<file path="src/rtl/wb_bus_arbiter_if.sv">
// ---------------------------------------------------------------------------
// wb_bus_arbiter_if
// Wishbone classic link between one initiator and one target.
// Revision: 1.0
// ---------------------------------------------------------------------------
`default_nettype none

interface wb_bus_arbiter_if;
  logic [31:0] adr;
  logic [31:0] dat_w;   // initiator -> target data
  logic [31:0] dat_r;   // target -> initiator data
  logic        stb;
  logic        cyc;
  logic        we;
  logic [3:0]  sel;
  logic        ack;
  logic        err;

  // Initiator side of the link
  modport master (
    output adr, dat_w, stb, cyc, we, sel,
    input  dat_r, ack, err
  );

  // Target side of the link
  modport slave (
    input  adr, dat_w, stb, cyc, we, sel,
    output dat_r, ack, err
  );
endinterface

`default_nettype wire

</file>
<file path="src/rtl/wb_bus_arbiter.sv">
// ---------------------------------------------------------------------------
// wb_bus_arbiter
// Two-master / one-slave Wishbone arbiter with round-robin CYC ownership and
// a watchdog that terminates hung slave transactions with an error pulse.
// Revision: 1.0
// ---------------------------------------------------------------------------
`default_nettype none

module wb_bus_arbiter #(
  parameter int TIMEOUT  = 1024,
  parameter int TO_CNT_W = 16
) (
  input  logic                clk,
  input  logic                rst,            // asynchronous, active low
  wb_bus_arbiter_if.slave     m0,
  wb_bus_arbiter_if.slave     m1,
  wb_bus_arbiter_if.master    s,
  output logic [1:0]          grant,
  output logic [TO_CNT_W-1:0] timeout_count
);

  typedef enum logic [1:0] {
    IDLE    = 2'd0,
    OWN0    = 2'd1,
    OWN1    = 2'd2,
    RECOVER = 2'd3
  } state_t;

  // Watchdog compares against TIMEOUT-1; TIMEOUT is at most 65535
  localparam logic [15:0] WD_LIMIT = 16'(TIMEOUT - 1);

  state_t      state;
  state_t      state_next;
  logic        last_grant;       // 0: master 0 was granted last, 1: master 1
  logic        last_grant_next;
  logic [15:0] wd;
  logic [15:0] wd_next;

  logic owner0;
  logic owner1;
  logic own_active;
  logic owner_cyc;
  logic owner_stb;
  logic fire;

  // Owner decode: in RECOVER the offender (last_grant) still owns the bus
  always_comb begin
    owner0     = (state == OWN0) || ((state == RECOVER) && !last_grant);
    owner1     = (state == OWN1) || ((state == RECOVER) &&  last_grant);
    own_active = (state == OWN0) || (state == OWN1);
    owner_cyc  = (owner0 && m0.cyc) || (owner1 && m1.cyc);
    owner_stb  = (owner0 && m0.stb) || (owner1 && m1.stb);
    // An ack in the firing cycle wins over the watchdog
    fire       = own_active && owner_cyc && owner_stb && !s.ack && (wd == WD_LIMIT);
  end

  assign grant = {owner1, owner0};

  // Slave-side mux: follows the owner, zero when nobody owns the bus
  always_comb begin
    s.adr   = 32'd0;
    s.dat_w = 32'd0;
    s.we    = 1'b0;
    s.sel   = 4'd0;
    if (owner0) begin
      s.adr   = m0.adr;
      s.dat_w = m0.dat_w;
      s.we    = m0.we;
      s.sel   = m0.sel;
    end else if (owner1) begin
      s.adr   = m1.adr;
      s.dat_w = m1.dat_w;
      s.we    = m1.we;
      s.sel   = m1.sel;
    end
    // Strobe and cycle are withheld while recovering from a timeout
    s.stb = owner_stb && own_active;
    s.cyc = owner_cyc && own_active;
  end

  // Master-side returns: read data is broadcast, ack/err qualify it per owner
  assign m0.dat_r = s.dat_r;
  assign m1.dat_r = s.dat_r;
  assign m0.ack   = s.ack && own_active && owner0;
  assign m1.ack   = s.ack && own_active && owner1;
  assign m0.err   = fire && owner0;
  assign m1.err   = fire && owner1;

  // Next-state, round-robin arbitration and watchdog next value
  always_comb begin
    state_next      = state;
    last_grant_next = last_grant;
    wd_next         = 16'd0;
    case (state)
      IDLE: begin
        if (m0.cyc && m1.cyc) begin
          if (last_grant) begin
            state_next      = OWN0;
            last_grant_next = 1'b0;
          end else begin
            state_next      = OWN1;
            last_grant_next = 1'b1;
          end
        end else if (m0.cyc) begin
          state_next      = OWN0;
          last_grant_next = 1'b0;
        end else if (m1.cyc) begin
          state_next      = OWN1;
          last_grant_next = 1'b1;
        end
      end
      OWN0: begin
        if (!m0.cyc) begin
          if (m1.cyc) begin
            state_next      = OWN1;
            last_grant_next = 1'b1;
          end else begin
            state_next = IDLE;
          end
        end else if (fire) begin
          state_next = RECOVER;
        end
      end
      OWN1: begin
        if (!m1.cyc) begin
          if (m0.cyc) begin
            state_next      = OWN0;
            last_grant_next = 1'b0;
          end else begin
            state_next = IDLE;
          end
        end else if (fire) begin
          state_next = RECOVER;
        end
      end
      RECOVER: begin
        if (!owner_cyc) state_next = IDLE;
      end
      default: state_next = IDLE;
    endcase
    // Watchdog counts only while a stable owner waits on an ack
    if ((state_next == state) && own_active && owner_stb && !s.ack)
      wd_next = wd + 16'd1;
  end

  // State, arbitration history and watchdog registers
  always_ff @(posedge clk or negedge rst) begin
    if (!rst) begin
      state      <= IDLE;
      last_grant <= 1'b1;
      wd         <= 16'd0;
    end else begin
      state      <= state_next;
      last_grant <= last_grant_next;
      wd         <= wd_next;
    end
  end

  // Saturating count of watchdog events
  always_ff @(posedge clk or negedge rst) begin
    if (!rst) begin
      timeout_count <= '0;
    end else if (fire && (timeout_count != {TO_CNT_W{1'b1}})) begin
      timeout_count <= timeout_count + TO_CNT_W'(1);
    end
  end

endmodule

`default_nettype wire

</file>
<file path="src/flat_wrapper.sv">
// flat-port wrapper written by rule: the top's interface ports become plain ports
module wb_bus_arbiter_flat 
#(
  parameter int TIMEOUT  = 1024,
  parameter int TO_CNT_W = 16
)
  (clk, rst, grant, timeout_count, m0_adr, m0_dat_w, m0_stb, m0_cyc, m0_we, m0_sel, m0_dat_r, m0_ack, m0_err, m1_adr, m1_dat_w, m1_stb, m1_cyc, m1_we, m1_sel, m1_dat_r, m1_ack, m1_err, s_adr, s_dat_w, s_stb, s_cyc, s_we, s_sel, s_dat_r, s_ack, s_err);
  wb_bus_arbiter_if m0_i ();
  wb_bus_arbiter_if m1_i ();
  wb_bus_arbiter_if s_i ();
  input  logic clk;
  input  logic rst;
  output logic [1:0] grant;
  output logic [TO_CNT_W-1:0] timeout_count;
  input wire logic [$bits(m0_i.adr)-1:0] m0_adr;
  input wire logic [$bits(m0_i.dat_w)-1:0] m0_dat_w;
  input wire logic [$bits(m0_i.stb)-1:0] m0_stb;
  input wire logic [$bits(m0_i.cyc)-1:0] m0_cyc;
  input wire logic [$bits(m0_i.we)-1:0] m0_we;
  input wire logic [$bits(m0_i.sel)-1:0] m0_sel;
  output wire logic [$bits(m0_i.dat_r)-1:0] m0_dat_r;
  output wire logic [$bits(m0_i.ack)-1:0] m0_ack;
  output wire logic [$bits(m0_i.err)-1:0] m0_err;
  input wire logic [$bits(m1_i.adr)-1:0] m1_adr;
  input wire logic [$bits(m1_i.dat_w)-1:0] m1_dat_w;
  input wire logic [$bits(m1_i.stb)-1:0] m1_stb;
  input wire logic [$bits(m1_i.cyc)-1:0] m1_cyc;
  input wire logic [$bits(m1_i.we)-1:0] m1_we;
  input wire logic [$bits(m1_i.sel)-1:0] m1_sel;
  output wire logic [$bits(m1_i.dat_r)-1:0] m1_dat_r;
  output wire logic [$bits(m1_i.ack)-1:0] m1_ack;
  output wire logic [$bits(m1_i.err)-1:0] m1_err;
  output wire logic [$bits(s_i.adr)-1:0] s_adr;
  output wire logic [$bits(s_i.dat_w)-1:0] s_dat_w;
  output wire logic [$bits(s_i.stb)-1:0] s_stb;
  output wire logic [$bits(s_i.cyc)-1:0] s_cyc;
  output wire logic [$bits(s_i.we)-1:0] s_we;
  output wire logic [$bits(s_i.sel)-1:0] s_sel;
  input wire logic [$bits(s_i.dat_r)-1:0] s_dat_r;
  input wire logic [$bits(s_i.ack)-1:0] s_ack;
  input wire logic [$bits(s_i.err)-1:0] s_err;
  assign m0_i.adr = m0_adr;
  assign m0_i.dat_w = m0_dat_w;
  assign m0_i.stb = m0_stb;
  assign m0_i.cyc = m0_cyc;
  assign m0_i.we = m0_we;
  assign m0_i.sel = m0_sel;
  assign m0_dat_r = m0_i.dat_r;
  assign m0_ack = m0_i.ack;
  assign m0_err = m0_i.err;
  assign m1_i.adr = m1_adr;
  assign m1_i.dat_w = m1_dat_w;
  assign m1_i.stb = m1_stb;
  assign m1_i.cyc = m1_cyc;
  assign m1_i.we = m1_we;
  assign m1_i.sel = m1_sel;
  assign m1_dat_r = m1_i.dat_r;
  assign m1_ack = m1_i.ack;
  assign m1_err = m1_i.err;
  assign s_adr = s_i.adr;
  assign s_dat_w = s_i.dat_w;
  assign s_stb = s_i.stb;
  assign s_cyc = s_i.cyc;
  assign s_we = s_i.we;
  assign s_sel = s_i.sel;
  assign s_i.dat_r = s_dat_r;
  assign s_i.ack = s_ack;
  assign s_i.err = s_err;
  wb_bus_arbiter #(.TIMEOUT(TIMEOUT), .TO_CNT_W(TO_CNT_W)) u_core (.clk(clk), .rst(rst), .m0(m0_i), .m1(m1_i), .s(s_i), .grant(grant), .timeout_count(timeout_count));
endmodule
</file>
<file path="config.mk">
export PLATFORM = asap7
export DESIGN_NAME = wb_bus_arbiter_flat
export DESIGN_NICKNAME = d
export VERILOG_FILES = /design/src/rtl/wb_bus_arbiter_if.sv /design/src/rtl/wb_bus_arbiter.sv /design/src/flat_wrapper.sv
export SDC_FILE = /design/constraint.sdc
export NUM_CORES = 1
export LEC_CHECK = 0
export ABC_AREA = 1
export ABC_CLOCK_PERIOD_IN_PS = 385
export BUFFER_PORTS_ARGS = -buffer_cell BUFx4_ASAP7_75t_R
export CAP_MARGIN = 20
export CORE_ASPECT_RATIO = 1.5
export CORE_MARGIN = 3
export CORE_UTILIZATION = 42
export CORNER = TC
export CTS_CLUSTER_DIAMETER = 40
export DETAILED_ROUTE_END_ITERATION = 8
export PLACE_DENSITY = 0.83
export SYNTH_ARGS = -nofsm -noshare
export SYNTH_HDL_FRONTEND = slang
export SYNTH_SLANG_ARGS = --single-unit
</file>
<file path="constraint.sdc">
# times in ps, capacitances in fF
create_clock -name clk -period 385 [get_ports clk]
set_input_delay 77 -clock clk [delete_from_list [all_inputs] [get_ports clk]]
set_output_delay 77 -clock clk [all_outputs]
set_load 1 [all_outputs]
</file>
<file path="asap7_excerpts/config.mk">
# From asap7/config.mk (excerpt)
# The design's config.mk overrides what is set with ?=.
export DONT_USE_CELLS          = *x1p*_ASAP7* *xp*_ASAP7*
export DONT_USE_CELLS          += SDF* ICG*
export MIN_ROUTING_LAYER       ?= M2
export MIN_CLK_ROUTING_LAYER   ?= M4
export MAX_ROUTING_LAYER       ?= M7
</file>
<file path="asap7_excerpts/tech.lef">
# From asap7/lef/asap7_tech_1x_201209.lef (excerpt)
LAYER M1
  TYPE ROUTING ;
  DIRECTION VERTICAL ;
  PITCH 0.036 ;
  WIDTH 0.018 ;
END M1
LAYER M2
  TYPE ROUTING ;
  DIRECTION HORIZONTAL ;
  WIDTH 0.018 ;
  PITCH 0.045 0.036 ;
END M2
LAYER M3
  TYPE ROUTING ;
  DIRECTION VERTICAL ;
  PITCH 0.036 ;
  WIDTH 0.018 ;
END M3
LAYER M4
  TYPE ROUTING ;
  DIRECTION HORIZONTAL ;
  PITCH 0.048 ;
  WIDTH 0.024 ;
END M4
LAYER M5
  TYPE ROUTING ;
  DIRECTION VERTICAL ;
  PITCH 0.048 ;
  WIDTH 0.024 ;
END M5
LAYER M6
  TYPE ROUTING ;
  DIRECTION HORIZONTAL ;
  PITCH 0.064 ;
  WIDTH 0.032 ;
END M6
LAYER M7
  TYPE ROUTING ;
  DIRECTION VERTICAL ;
  PITCH 0.064 ;
  WIDTH 0.032 ;
  TYPE ROUTING ;
  DIRECTION VERTICAL ;
END M7
# From asap7/lef/asap7sc7p5t_28_R_1x_220121a.lef (excerpt)
SITE asap7sc7p5t
  CLASS CORE ;
  SIZE 0.054 BY 0.270 ;
END asap7sc7p5t
</file>
<file path="asap7_excerpts/setRC.tcl">
# From asap7/setRC.tcl (excerpt)
# Resistance in kohm and capacitance in fF, per um of wire. Final timing uses extracted values instead.
set_layer_rc -layer M2 -resistance 4.62311E-02 -capacitance 1.84542E-01
set_layer_rc -layer M3 -resistance 3.63251E-02 -capacitance 1.53955E-01
set_layer_rc -layer M4 -resistance 2.03083E-02 -capacitance 1.89434E-01
set_layer_rc -layer M5 -resistance 1.93005E-02 -capacitance 1.71593E-01
set_layer_rc -layer M6 -resistance 1.18619E-02 -capacitance 1.76146E-01
set_layer_rc -layer M7 -resistance 1.25311E-02 -capacitance 1.47030E-01
set_wire_rc -signal -resistance 3.23151E-02 -capacitance 1.73323E-01
set_wire_rc -clock -resistance 5.13971E-02 -capacitance 1.44549E-01
</file>
<file path="asap7_excerpts/cells.lib">
/* Parts of the Liberty data used for synthesis and timing (excerpt, values as in the source).
   Cells: for some kinds of gate, the type with the most total area after synthesis of run 1. It
   also covers part of the worst setup path after synthesis of run 1. Some of that path's arcs have
   their delay table, in full. Further tables are examples, with their first few index points only.
   Units and nominal conditions, the same in each file, are given once. Everything else is left out.
   */
/* asap7/lib/NLDM/asap7sc7p5t_AO_RVT_TT_nldm_211120.lib.gz */
library (asap7sc7p5t_AO_RVT_TT_nldm_211120) {
  delay_model : table_lookup;
  capacitive_load_unit (1,ff);
  leakage_power_unit : "1pW";
  time_unit : "1ps";
  voltage_unit : "1V";
  nom_temperature : 25;
  nom_voltage : 0.7;
  operating_conditions (PVT_0P7V_25C) {
    process : 1;
    temperature : 25;
    voltage : 0.7;
  }
  power_lut_template (power_template_7x7_x1) {
    variable_1 : input_transition_time;
    variable_2 : total_output_net_capacitance;
  }
  cell (AO22x1_ASAP7_75t_R) {
    area : 0.13122;
    leakage_power () {
      value : 109.675;
    }
    pin (Y) {
      direction : output;
      function : "(A1 * A2) + (B1 * B2)";
      internal_power () {
        related_pin : "B2";
        when : "(!A1 * !A2 * B1)";
        rise_power (power_template_7x7_x1) {
          index_1 ("5, 10, 20");
          index_2 ("0.72, 1.44");
          values ( \
            "0.103749, 0.108001", \
            "0.10092, 0.104738", \
            "0.0961387, 0.0986518" \
          );
        }
      }
    }
    pin (A1) {
      direction : input;
      capacitance : 0.373286;
    }
    pin (A2) {
      direction : input;
      capacitance : 0.408576;
    }
    pin (B1) {
      direction : input;
      capacitance : 0.396932;
    }
    pin (B2) {
      direction : input;
      capacitance : 0.423442;
    }
  }
}
/* asap7/lib/NLDM/asap7sc7p5t_INVBUF_RVT_TT_nldm_220122.lib.gz */
library (asap7sc7p5t_INVBUF_RVT_TT_nldm_211120) {
  lu_table_template (delay_template_7x7_x1) {
    variable_1 : input_net_transition;
    variable_2 : total_output_net_capacitance;
  }
  cell (BUFx2_ASAP7_75t_R) {
    area : 0.0729;
    leakage_power () {
      value : 136.426;
    }
    pin (Y) {
      direction : output;
      function : "A";
    }
    pin (A) {
      direction : input;
      capacitance : 0.534279;
    }
  }
  cell (BUFx6f_ASAP7_75t_R) {
    area : 0.1458;
    pin (Y) {
      direction : output;
      function : "A";
      timing () {
        related_pin : "A";
        timing_sense : positive_unate;
        timing_type : combinational;
        cell_fall (delay_template_7x7_x1) {
          index_1 ("5, 10, 20, 40, 80, 160, 320");
          index_2 ("2.88, 5.76, 11.52, 23.04, 46.08, 92.16, 184.32");
          values ( \
            "15.8558, 18.1043, 21.8641, 28.5753, 41.4033, 66.7055, 117.228", \
            "17.6858, 19.9362, 23.7036, 30.4251, 43.2495, 68.5685, 119.083", \
            "21.2604, 23.4789, 27.2467, 33.9522, 46.7578, 72.028, 122.543", \
            "27.2737, 29.6023, 33.501, 40.2615, 53.0502, 78.4474, 128.971", \
            "35.5785, 38.1133, 42.1747, 49.1103, 61.9839, 87.2891, 137.748", \
            "46.8189, 49.6562, 54.0969, 61.3466, 74.2953, 99.6163, 150.213", \
            "62.2754, 65.5446, 70.569, 78.3292, 91.6669, 116.761, 167" \
          );
        }
      }
    }
    pin (A) {
      direction : input;
      capacitance : 1.20287;
    }
  }
}
/* asap7/lib/NLDM/asap7sc7p5t_OA_RVT_TT_nldm_211120.lib.gz */
library (asap7sc7p5t_OA_RVT_TT_nldm_211120) {
  lu_table_template (delay_template_7x7_x1) {
    variable_1 : input_net_transition;
    variable_2 : total_output_net_capacitance;
  }
  cell (OA21x2_ASAP7_75t_R) {
    area : 0.10206;
    pin (Y) {
      direction : output;
      function : "(A1 * B) + (A2 * B)";
      timing () {
        related_pin : "A2";
        timing_sense : positive_unate;
        timing_type : combinational;
        cell_fall (delay_template_7x7_x1) {
          index_1 ("5, 10, 20, 40, 80, 160, 320");
          index_2 ("1.44, 2.88, 5.76, 11.52, 23.04, 46.08, 92.16");
          values ( \
            "23.7496, 27.2029, 32.9431, 43.0255, 62.0723, 99.6304, 174.522", \
            "25.1128, 28.5773, 34.3032, 44.415, 63.4473, 101.005, 175.893", \
            "28.2634, 31.7266, 37.4671, 47.5623, 66.6215, 104.268, 179.098", \
            "34.282, 37.7652, 43.53, 53.5663, 72.6427, 110.264, 185.039", \
            "42.9291, 46.6267, 52.5942, 62.9456, 82.053, 119.585, 194.456", \
            "55.0393, 59.0121, 65.3016, 75.7632, 95.0174, 132.842, 207.39", \
            "71.4792, 75.9554, 82.7653, 93.5677, 112.82, 150.28, 225.441" \
          );
        }
      }
    }
    pin (A1) {
      direction : input;
      capacitance : 0.554684;
    }
    pin (A2) {
      direction : input;
      capacitance : 0.584891;
    }
    pin (B) {
      direction : input;
      capacitance : 0.572654;
    }
  }
}
/* asap7/lib/NLDM/asap7sc7p5t_SEQ_RVT_TT_nldm_220123.lib */
library (asap7sc7p5t_SEQ_RVT_TT_nldm_220123) {
  power_lut_template (passive_power_template_7x1) {
    variable_1 : input_transition_time;
  }
  cell (DFFASRHQNx1_ASAP7_75t_R) {
    area : 0.37908;
    leakage_power () {
      value : 288.555;
    }
    pin (QN) {
      direction : output;
      function : "IQN";
    }
    pin (CLK) {
      direction : input;
      capacitance : 0.462899;
      internal_power () {
        when : "(!D * !RESETN * !SETN * !QN)";
        rise_power (passive_power_template_7x1) {
          index_1 ("5, 10, 20");
          values ( \
            "0.267014, 0.264108, 0.259228" \
          );
        }
      }
    }
    pin (D) {
      direction : input;
      capacitance : 0.561679;
    }
    pin (RESETN) {
      direction : input;
      capacitance : 0.73979;
    }
    pin (SETN) {
      direction : input;
      capacitance : 1.07945;
    }
    ff (IQN,IQNN) {
      clear : "!SETN";
      clocked_on : "CLK";
      next_state : "!D";
      preset : "!RESETN";
    }
  }
}
/* asap7/lib/NLDM/asap7sc7p5t_SIMPLE_RVT_TT_nldm_211120.lib.gz */
library (asap7sc7p5t_SIMPLE_RVT_TT_nldm_211120) {
  cell (NAND2x1_ASAP7_75t_R) {
    area : 0.08748;
    leakage_power () {
      value : 91.2355;
    }
    pin (Y) {
      direction : output;
      function : "(!A) + (!B)";
    }
    pin (A) {
      direction : input;
      capacitance : 0.990183;
    }
    pin (B) {
      direction : input;
      capacitance : 0.990331;
    }
  }
  cell (NOR3x2_ASAP7_75t_R) {
    area : 0.2916;
    leakage_power () {
      value : 187.372;
    }
    pin (Y) {
      direction : output;
      function : "(!A * !B * !C)";
    }
    pin (A) {
      direction : input;
      capacitance : 2.66285;
    }
    pin (B) {
      direction : input;
      capacitance : 2.60414;
    }
    pin (C) {
      direction : input;
      capacitance : 2.40228;
    }
  }
}
</file>
# The excerpt's cells in the synthesized netlist of run 1
# synth_cells_by_type
cell_type,count,total_area_um2
DFFASRHQNx1,35,13.268
AO22x1,69,9.054
BUFx2,82,5.978
NAND2x1,35,3.062
NOR3x2,10,2.916
BUFx6f,3,0.437
OA21x2,2,0.204
other types (24),178,18.006
total,414,52.925

# Slew, load and delay along the worst setup path after synthesis of run 1
# No wires, ideal clock.
# synth_launch
kind,register to register
launch_clk_at_ps,0.0
# synth_arcs
cell_type,arc,edges,input_transition_ps,load_cap_fF,arc_delay_ps,out_arrival_ps
DFFASRHQNx1,CLK -> QN,rise -> fall,0.0,2.34,62.1,62.1
BUFx12f,A -> Y,fall -> fall,34.3,9.22,27.3,89.4
OAI21x1,A1 -> Y,fall -> rise,11.6,3.62,23.8,113.2
NOR2x1,B -> Y,rise -> fall,41.0,1.59,20.4,133.6
OA21x2,A2 -> Y,fall -> fall,21.1,1.20,28.0,161.7
BUFx6f,A -> Y,fall -> fall,10.7,4.76,19.4,181.0
NAND3x2,A -> Y,fall -> rise,10.1,8.19,26.0,207.0
OAI21x1,A2 -> Y,rise -> fall,52.9,1.59,19.0,226.1
NOR2x1,B -> Y,fall -> rise,21.8,0.96,13.8,239.9
AOI21x1,A2 -> Y,rise -> fall,16.5,1.20,11.8,251.7
BUFx6f,A -> Y,fall -> fall,16.6,10.22,25.2,276.9
BUFx12f,A -> Y,fall -> fall,16.3,26.55,27.7,304.6
NOR3x2,A -> Y,fall -> rise,21.8,0.56,11.4,316.0
# synth_capture
arrival_ps,316.0
t_required_ps,356.9
path_slack_ps,40.9

==> results.md, run 1 <==
* Crit path kind: register to output port
* Clock skew at 3.35 ps
* Worst path buffer plus inverter count at 4
* CTS tree: built
* Vias in the first global route at 4323
* Root Buffer: BUFx4
* Multi-input logic area at 31.0 um2
* First-pass GRT wire length at 2970 um
* Post-synthesis sequential area ratio at 25.1%
* Slew Viols, Final at 0
* Final Power at 691 uW
* Sw frac at 39.6%
* Outcome: completed
* RSZ-0062 raised after global routing: true
* Crit Reg-Reg Startpoint: u_core.state[1]
* Ratio of cells with drive above 1 in the final layout at 55.8%
* Clk slew on worst S/H paths at 22 ps
* CTS buffer count at 5
* Average size of a mapped cell at 0.128 um2
* P_leak at 69.2 nW
* R2R Path End: u_core.wd[2]
* Synthesized instance count at 414
* Routed WL at 2200 um
* Max cap viols at 0
* Post-Synthesis Cell Area at 52.9 um2
* Slew headroom at 48.1%
* Final net count at 803
* Final Cycle Share at 98.1%
* Vias at 4682
* Post-route DRC at 0
* Crit-path slowest cell: DFFASRHQNx1
* DR iter-0 viols at 43
* Gr ovfl total at 0
* Overall Global Routing Usage at 8.25%
* Reg2reg path depth at 13
* Final hold vios at 0
* Crit path DAT at 301 ps
* Post-route cell area at 78.2 um2
* Maximum VDD drop at 3.78 mV
* F_max at 2.65 GHz
* Core ar. at 123 um2
* Hold_buf cts at 0
* CP max stage delay at 62 ps
* First-pass DRT Iterations at 2
* Crit path cell chain: BUFx3, INVx8, OAI21x1, BUFx3, NOR2x2, OA21x2, NAND3x2, NOR2x1, BUFx4f
* DP HPWL at 1880 um
* Pin count of the biggest net entering global routing at 71
* Final std cells w/o fill at 725
* Num rows at 50
* Startpoint types: register
* Total power per unit cell area at 8830 nW/um2
* # placed instances at 705
* Port Buf Inserts at 237
* ANT nets after route at 0
* Area delta synth->final at 47.8%
* Ports at 335
* Via density per instance at 6.46
* Vert. Die Dim at 19.7 um
* Routed len/inst at 3.04 um
* Pre-CTS WS at 22.2 ps
* GP Congestion at 0.531
* H-tree Lvls at 2
* CTS max path bufs at 2
* Clock Sinks at 35
* Final Util at 63.5%
* Internal at 417 uW
* M4 GRT Util at 7.54%
* Final setup violation count at 0
* Busiest layer in global routing: M3
* M2 GRT Util at 14.3%
* Reg area at 13.3 um2
* Synth warnings at 1
* Gate power share at 77.9%
* Commonest non-fill, non-tap cell in the layout: BUFx4
* Area after DPL at 75.4 um2
* Min Tclk post-route at 378 ps
* Crit. End Element: output port
* Distinct cells, synth at 31
* Share of power burned in registers at 10.6%
* Clock network latency to the later pin of the worst-skew pair at 56 ps
* Die Footprint at 299 um2
* Initial core utilization at 43.0%
* Crit Path Max Fanout at 6
* Synthesized flop and latch total at 35
* M3 Use GR at 14.7%
* Setup tns final at 0 ps
* CP delay by family, top: buffers and inverters
* Most used cell, CP: BUFx3
* HP Class: input pin to async pin
* Die X at 15.2 um
* Tightest Pin Transition at 166 ps
* ANT cells at 0
* Fillers at 599
* Commonest non-fill, non-tap cells in the layout: BUFx4 (240), AO22x1 (42), INVx1 (38)
* Hold_ws at 30.2 ps
* Final worst setup slack at 7.18 ps
* WP data required at 308 ps
* Clock power share at 11.4%
* Worst reg-to-reg setup slack at 22 ps
* Sw Pwr at 274 uW
## registers in the layout, indices dropped and copies added (netlist names)
| register | cells |
|---|---|
| u_core.last_grant | 1 |
| u_core.state | 2 |
| u_core.timeout_count | 16 |
| u_core.wd | 16 |
## worst max-delay path by stage
stage / start / slack (ps) / endpoint / cells after the start
2_1_floorplan: u_core.state[1] / 41 / u_core.wd[10] / 12
3_3_place_gp: u_core.state[1] / 28 / u_core.timeout_count[6] / 9
3_5_place_dp: u_core.state[1] / 22 / u_core.timeout_count[11] / 10
4_1_cts: u_core.state[0] / 0.03 / s_dat_w[1] / 6
5_1_grt: u_core.state[1] / -3 / m1_err / 9
6_report: u_core.state[1] / 7 / m1_err / 9
## cell type report
class | count | share of cell area (%)
tap | 100 | 3.73
inverter | 46 | 2.85
clock buffer | 7 | 1.14
multi-input combinational | 245 | 39.6
timing repair buffer | 257 | 33.7
sequential | 35 | 17.0
tie | 35 | 1.96
## power groups by stage
stage	Clock (mW)	Combinational, mW	Sequential [mW]
after floorplan	0	0.273	0.0764
after global placement	0	0.477	0.0809
after detailed placement	0	0.483	0.0813
after CTS	0.0797	0.511	0.0750
after global routing	0.0835	0.564	0.0737
final	0.0790	0.538	0.0736
## repair_timing
item / in CTS / in global routing
setup endpoints to repair: 73 / 71
setup buffers: 8 / 3
cloned: 1 / 1
pin swaps: 2 / 22
resized for setup: 6 / 37
## cell usage after synthesis
cell / number / share of area [%]
BUFx2: 82 / 11
AO22x1: 69 / 17
INVx1: 41 / 3.4
DFFASRHQNx1: 35 / 25
NAND2x1: 35 / 5.8
NOR2x1: 30 / 5.0
XOR2x2: 18 / 5.5
AOI21x1: 14 / 3.1
NOR3x1: 12 / 3.6
NOR3x2: 10 / 5.5
AND2x2: 9 / 1.5
AO21x1: 8 / 1.3
NAND3x1: 8 / 2.4
AND3x1: 6 / 0.99
OAI21x1: 6 / 1.3
OR3x1: 4 / 0.66
AND4x1: 3 / 0.58
BUFx6f: 3 / 0.83
INVx2: 3 / 0.33
OR2x2: 3 / 0.50
XNOR2x2: 3 / 0.91
BUFx12f: 2 / 0.99
OA21x2: 2 / 0.39
AND3x2: 1 / 0.19
INVx3: 1 / 0.14
INVx8: 1 / 0.28
NAND3x2: 1 / 0.55
OA22x2: 1 / 0.28
OAI22x1: 1 / 0.28
OR4x1: 1 / 0.19
TIEHIx1: 1 / 0.083
## cells by family (layout without fill, tap and decap cells)
| kind of cell | after synthesis | after routing | share of synthesized area [%] |
|---|---|---|---|
| buffers and inverters | 133 | 310 | 17.2 |
| AND/OR/NAND/NOR | 123 | 123 | 27.5 |
| AO/OA/AOI/OAI | 101 | 101 | 23.8 |
| flip-flops | 35 | 35 | 25.1 |
| XOR/XNOR | 21 | 21 | 6.36 |
| other | 1 | 35 | 0.0826 |
## per-layer routing
| metal | share of wire (%) | wire length [um] |
|---|---|---|
| M2 | 30 | 667 |
| M3 | 41 | 896 |
| M4 | 20 | 440 |
| M5 | 8.8 | 193 |
| M6 | 0.23 | 5 |
| M7 | 0 | 0 |
(Power assumes the default switching activity.)
==> run 2: changes to the inputs <==
--- a/config.mk
+++ b/config.mk
@@ -15,7 +15,7 @@
 export CORNER = TC
 export CTS_CLUSTER_DIAMETER = 40
 export DETAILED_ROUTE_END_ITERATION = 8
-export PLACE_DENSITY = 0.83
+export PLACE_DENSITY = 0.94
 export SYNTH_ARGS = -nofsm -noshare
 export SYNTH_HDL_FRONTEND = slang
 export SYNTH_SLANG_ARGS = --single-unit
==> run 2 against run 1 <==
  * The run now ends with setup timing unresolved
  * Count of clock-buffer cells in the layout stayed put
  * Worst hold slack improved by 0.19 ps
  * Power increased by 8.9%
  * Sequential cell count unchanged
  * Critical path type unchanged
  * Critical endpoint is now s_dat_w[12]
  * Largest power group unchanged
==> results.md, run 2 (synthesis gave the netlist of run 1 again) <==
* Outcome: complete, but fails checks
* Violated checks: setup timing
* HP Class: input pin to async pin
* WP data required at 308 ps (about the same)
* Port Buf Inserts at 237 (unchanged)
* Crit path kind: register to output port
* Routed len/inst at 3.07 um (+1.2%)
* Min Tclk post-route at 396 ps (+17.9 ps)
* Core ar. at 123 um2 (unchanged)
* Final setup violation count at 25 (+25)
* Final worst setup slack at -10.7 ps (-17.9 ps)
* Worst path buffer plus inverter count at 4 (unchanged)
* Slew headroom at 44.5% (-3.5 points)
* DP HPWL at 1880 um (about the same)
* Overall Global Routing Usage at 8.02% (-0.23 points)
* Top Registers: u_core.timeout_count x16, u_core.wd x16, u_core.state x2
* Clock Sinks at 35 (unchanged)
* CTS tree: built
* Crit. Startpoint: u_core.state[0]
* Die Footprint at 299 um2 (unchanged)
* Tightest Pin Transition at 177 ps (+11.3 ps)
* First-pass GRT wire length at 2890 um (-2.6%)
* Critical Path Stages at 6 (-3)
* CP max stage delay at 83 ps (+20 ps)
* Maximum VDD drop at 2.80 mV (-26%)
* Clock power share at 10.8% (-0.6 points)
* DR iter-0 viols at 34 (-21%)
* F_max at 2.53 GHz (-4.5%)
* CP delay by family, top: buffers and inverters
* Final net count at 808 (+0.62%)
* Reg2reg path depth at 12 (-1)
* ANT nets after route at 0 (unchanged)
* Pre-CTS WS at 18.0 ps (-4.17 ps)
* Sw frac at 39.3% (-0.33 points)
* Clock network latency to the later pin of the worst-skew pair at 56 ps (about the same)
* Routed WL at 2250 um (+2.0%)
* Sw Pwr at 296 uW (+8.0%)
* Reg area at 13.3 um2 (unchanged)
* Clk slew on worst S/H paths at 22 ps (about the same)
* Num rows at 50 (unchanged)
* Clock skew at 3.96 ps (+0.604 ps)
* Worst reg-to-reg setup slack at 3 ps (-19 ps)
* Area delta synth->final at 52.3%
* Via density per instance at 6.50 (+0.66%)
* Vias at 4752 (+1.5%)
* H-tree Lvls at 2 (unchanged)
* Die X at 15.2 um (unchanged)
* Ratio of cells with drive above 1 in the final layout at 57.4% (+1.5 points)
* CTS buffer count at 5 (unchanged)
* R2R Path End: u_core.wd[13]
* Vias in the first global route at 4266 (-1.3%)
* Share of power burned in registers at 10.0% (-0.6 points)
* Hold_buf cts at 0 (unchanged)
* Gr ovfl total at 0 (unchanged)
* ANT cells at 0 (unchanged)
* P_leak at 74.4 nW (+7.5%)
* Crit Path Max Fanout at 18 (+12)
* Setup crit end: s_dat_w[12]
* Final hold vios at 0 (unchanged)
* Final Cycle Share at 103% (+4.6 points)
* Crit path DAT at 319 ps (+18 ps)
* Total power per unit cell area at 9330 nW/um2 (+5.7%)
* Final Power at 752 uW (+8.9%)
* Max cap viols at 0 (unchanged)
* Root Buffer: BUFx4
* Pin count of the biggest net entering global routing at 71 (unchanged)
* Fillers at 545 (-9.0%)
* Vert. Die Dim at 19.7 um (unchanged)
* Gate power share at 79.2% (+1.3 points)
* Multi-input logic area at 31.2 um2 (+0.52%)
* Ports at 335 (unchanged)
* Post-route DRC at 0 (unchanged)
* Crit Reg-Reg Startpoint: u_core.state[0]
* Internal at 457 uW (+9.5%)
* RSZ-0062 raised after global routing: true
* Crit. End Element: output port
* Commonest non-fill, non-tap cells in the layout: BUFx4 (207), INVx1 (37), AO22x1 (36)
* Crit path cell chain: OAI21x1, INVx2, BUFx6f, BUFx12f, AO22x1, BUFx4
* Initial core utilization at 43.0% (unchanged)
* First-pass DRT Iterations at 2 (unchanged)
* Slew Viols, Final at 0 (unchanged)
* GP Congestion at 0.524 (-1.3%)
* Commonest non-fill, non-tap cell in the layout: BUFx4
* CTS max path bufs at 2 (unchanged)
* Startpoint types: register
* Crit-path slowest cell: DFFASRHQNx1
run 2: worst min path at each step:
stage	start	to	slack, ps	depth (start not counted)
6_report	rst	u_core.timeout_count[2]	30	1
2_1_floorplan	rst	u_core.last_grant	50	0
5_1_grt	rst	u_core.timeout_count[1]	31	1
3_3_place_gp	u_core.timeout_count[14]	u_core.timeout_count[14]	63	1
3_5_place_dp	u_core.timeout_count[14]	u_core.timeout_count[14]	65	1
4_1_cts	rst	u_core.timeout_count[1]	32	1
run 2: metrics by stage:
stage | std cells | cell area, um2 | hold slack [ps] | util [%] | setup TNS (ps)
finish | 731 | 80.6 | 30.3 | 65.4 | -134
detailed placement | 705 | 75.5 | 65.0 | 61.3 | 0
global placement | 705 | 75.5 | 63.4 | 61.3 | 0
CTS | 719 | 77.2 | 31.6 | 62.6 | -14.2
global route | 731 | 80.6 | 30.7 | 65.4 | -564
floorplan | 448 | 54.4 | 50.3 | - | 0
run 2: routing by layer:
metal | global-route usage, % | vias to the layer above | wire, um
M7 | 0 | - | 0
M6 | 0.284 | 0 | 6
M5 | 4.46 | 42 | 218
M4 | 8.44 | 175 | 448
M3 | 14.4 | 401 | 929
M2 | 12.6 | 2418 | 642
M1 | - | 1716 | -
run 2: layout make-up:
class	count	share of cell area, %
timing repair buffer	262	35.4
clock buffer	7	1.10
inverter	46	2.82
multi-input combinational	245	38.6
sequential	35	16.5
tap	100	3.62
clock inverter	1	0.0904
tie	35	1.90
run 2: timing repair:
action,CTS,global route
endpoints found under the setup margin,71,89
cloned,0,6
pin swaps,5,36
setup buffers,6,7
resized for setup,9,104
run 2: power groups by stage:
stage	Sequential, mW	Clock [mW]	Combinational [mW]
2_1_floorplan	0.0764	0	0.273
3_3_place_gp	0.0780	0	0.482
3_5_place_dp	0.0784	0	0.488
4_1_cts	0.0755	0.0816	0.501
5_1_grt	0.0761	0.0846	0.619
6_report	0.0756	0.0811	0.596
run 2: worst register-to-register path: stages, from the launching register on:
cell and delay [ps]:
DFFASRHQNx1 83, OAI21x1 45, BUFx3 32, NOR2x2 10, OA21x2 32, NAND3x2 20, BUFx3 24, BUFx6f 16
OAI21x1 13, NOR2x1 17, AOI21x1 19, BUFx10 36, NOR3x2 15
==> run 3: changes to the inputs <==
--- a/config.mk
+++ b/config.mk
@@ -5,17 +5,16 @@
 export SDC_FILE = /design/constraint.sdc
 export NUM_CORES = 1
 export LEC_CHECK = 0
-export ABC_AREA = 1
 export ABC_CLOCK_PERIOD_IN_PS = 385
 export BUFFER_PORTS_ARGS = -buffer_cell BUFx4_ASAP7_75t_R
 export CAP_MARGIN = 20
 export CORE_ASPECT_RATIO = 1.5
 export CORE_MARGIN = 3
-export CORE_UTILIZATION = 42
+export CORE_UTILIZATION = 39
 export CORNER = TC
 export CTS_CLUSTER_DIAMETER = 40
 export DETAILED_ROUTE_END_ITERATION = 8
-export PLACE_DENSITY = 0.94
+export PLACE_DENSITY = 0.93
 export SYNTH_ARGS = -nofsm -noshare
 export SYNTH_HDL_FRONTEND = slang
 export SYNTH_SLANG_ARGS = --single-unit
==> run 3 against run 2 <==
  * The run now ends clean
  * Cell count decreased by 9.6%
  * Register-to-register slack improved by 36 ps
  * Setup slack improved by 18 ps
  * Via count decreased by 2.1%
  * Synthesized area decreased by 16%
  * Critical path type unchanged
  * Largest power group unchanged
  * Highest routed layer unchanged
==> results.md, run 3 <==
* Outcome: completed
* RSZ-0062 raised after global routing: true
* Overall Global Routing Usage at 9.16% (+1.1 points)
* Dominant cells by area after synthesis: DFFASRHQNx1 (30%), AO32x1 (19%), BUFx2 (14%)
* Post-route cell area at 69.5 um2 (-14%)
* Port Buf Inserts at 237 (unchanged)
* Post-synthesis sequential area ratio at 29.8% (+4.7 points)
* Area after DPL at 66.5 um2 (-12%)
* Synth top cells by count: BUFx2 (88), AO32x1 (71), DFFASRHQNx1 (35)
* CP delay by family, top: buffers and inverters
* Crit-path slowest cell: DFFASRHQNx1
* Tightest Pin Transition at 111 ps (-66.5 ps)
* Final Cycle Share at 98.2% (-4.6 points)
* Most used cell, CP: BUFx6f
* Commonest non-fill, non-tap cells in the layout: BUFx4 (240), AO32x1 (71), DFFASRHQNx1 (35), TIEHIx1 (35), INVx1 (23)
* Startpoint types: register
* P_leak at 64.8 nW (-13%)
* Ratio of cells with drive above 1 in the final layout at 55.7% (-1.6 points)
* DR iter-0 viols at 135 (+300%)
* Initial core utilization at 40.4% (-2.6 points)
* Distinct cells, synth at 36 (+16%)
* Crit path DAT at 301 ps (-18 ps)
* Area delta synth->final at 55.9%
* Clock skew at 3.08 ps (-0.870 ps)
* Slew headroom at 65.3% (+21 points)
* Worst path buffer plus inverter count at 4 (unchanged)
* Clock network latency to the later pin of the worst-skew pair at 56 ps (about the same)
* Commonest non-fill, non-tap cell in the layout: BUFx4
* Final hold vios at 0 (unchanged)
* Routed len/inst at 3.48 um (+13%)
* Crit Reg-Reg Startpoint: u_core.wd[0]
* Total power per unit cell area at 10700 nW/um2 (+15%)
* Average size of a mapped cell at 0.124 um2 (-2.7%)
* Pin count of the biggest net entering global routing at 71 (unchanged)
* Clk slew on worst S/H paths at 21 ps (about the same)
* Final net count at 744 (-7.9%)
* Num rows at 47 (-6.0%)
* Maximum VDD drop at 4.35 mV (+56%)
* Routed WL at 2300 um (+2.5%)
* Pre-CTS WS at 20.4 ps (+2.37 ps)
* CTS tree: built
* WP data required at 308 ps (about the same)
* Crit. Startpoint: u_core.state[1]
* Gr ovfl total at 0 (unchanged)
* Crit Path Max Fanout at 4 (-14)
* ANT nets after route at 0 (unchanged)
* Root Buffer: BUFx4
* HP Class: input pin to async pin
* Clock Sinks at 35 (unchanged)
* Min Tclk post-route at 378 ps (-17.7 ps)
* Final setup violation count at 0 (-100%)
* Post-Synthesis Cell Area at 44.5 um2 (-16%)
* CTS buffer count at 5 (unchanged)
* CTS max path bufs at 2 (unchanged)
* Largest area contributor in the netlist: DFFASRHQNx1
* H-tree Lvls at 2 (unchanged)
* Final worst setup slack at 7.00 ps (+17.7 ps)
* Die Footprint at 281 um2 (-6.1%)
* Crit path cell chain: BUFx6f, BUFx6f, OAI22x1, NAND3x1, OR3x1, BUFx6f, NOR2x2, BUFx6f
* Ports at 335 (unchanged)
* Die X at 14.7 um (-2.9%)
* Area share of the largest cell type after synthesis at 29.8% (+4.7 points)
* Max cap viols at 0 (unchanged)
* Slew Viols, Final at 0 (unchanged)
* Synthesized flop and latch total at 35 (unchanged)
* Vias at 4654 (-2.1%)
* GP Congestion at 0.542 (+3.4%)
* Via density per instance at 7.04 (+8.3%)
* DP HPWL at 1940 um (+3.3%)
* Synthesized instance count at 358 (-14%)
* Post-synth ARST share at 100% (unchanged)
* Most common cell in the synthesized netlist: BUFx2
* Crit path kind: register to output port
* Top FF cell, synth: DFFASRHQNx1
* Core ar. at 110 um2 (-10%)
* Vias in the first global route at 4214 (-1.2%)
* CP max stage delay at 70 ps (-13 ps)
* Vert. Die Dim at 19.1 um (-3.3%)
* First-pass DRT Iterations at 4 (+2)
* Crit. End Element: output port
* ANT cells at 0 (unchanged)
* Final std cells w/o fill at 661 (-9.6%)
* F_max at 2.65 GHz (+4.7%)
* Top Registers: u_core.timeout_count x16, u_core.wd x16, u_core.state x2
* Post-route DRC at 0 (unchanged)
* First-pass GRT wire length at 3060 um (+5.7%)
* # placed instances at 635 (-9.9%)
* Synth warnings at 1 (unchanged)
[run 3: per-stage QoR]
stage	hold WS (ps)	TNS, ps	power (mW)	utilization (%)
after floorplan	50.3	0	0.382	-
after global placement	69.7	0	0.636	60.3
after detailed placement	70.0	0	0.643	60.3
after CTS	33.2	0	0.740	62.5
after global routing	31.1	-4.01	0.775	63.0
final	29.8	0	0.744	63.0
[run 3: cells by family after synthesis]
| group | share of synthesized area [%] |
|---|---|
| buffers and inverters | 19.7 |
| xor gates and xnor gates | 5.70 |
| AOI/OAI and AO/OA | 25.1 |
| other | 0.0982 |
| DFF | 29.8 |
| and+or+nand+nor | 19.6 |
[run 3: layer usage]
layer | wire, um | part of all wire (%) | vias to the layer above | GRT usage [%]
M7 | 0 | 0 | - | 0
M6 | 12 | 0.52 | 0 | 0.441
M5 | 200 | 8.7 | 54 | 4.81
M4 | 658 | 29 | 140 | 12.2
M3 | 856 | 37 | 459 | 14.9
M2 | 573 | 25 | 2371 | 14.2
M1 | - | - | 1630 | -
[run 3: worst paths after layout]
kind / to / slack, ps / cells after the start
worst min-delay path: u_core.wd[12] / 30 / 1
worst max register to register: u_core.wd[15] / 39 / 7
worst min register to register: u_core.timeout_count[15] / 69 / 1
max in group asynchronous: u_core.last_grant / 297 / 1
worst max-delay path: m0_err / 7 / 8
min in group clk: u_core.state[0] / 60 / 3
[run 3: worst reg2reg max path, delay by kind of cell (launching register included)]
| family | cells | stage delay (ps) |
|---|---|---|
| AND/OR/NAND/NOR | 5 | 204 |
| flip-flops | 1 | 63 |
| XOR/XNOR | 1 | 36 |
| buffers and inverters | 1 | 26 |
[run 3: final cells by class]
class	count	area (um2)
clock buffers	8	0.933
multi-input cells	197	22.5
well taps	94	2.74
flip-flops and latches	35	13.3
tie cells	35	1.53
repair buffers	265	27.2
inverters	27	1.24
fillers	534	40.9
[run 3: power breakdown]
group / internal (mW) / leakage [nW] / switching (mW)
clock: 0.0432 / 1.14 / 0.0347
combinational: 0.330 / 58.4 / 0.257
sequential: 0.0733 / 5.28 / 0.00559
[run 3: what timing repair did]
item | CTS | global route
cloned | 1 | 1
endpoints found under the setup margin | 27 | 71
gates resized for setup | 5 | 11
setup buffers | 15 | 1
hold buffers | 0 | 0
pin swaps | 4 | 10
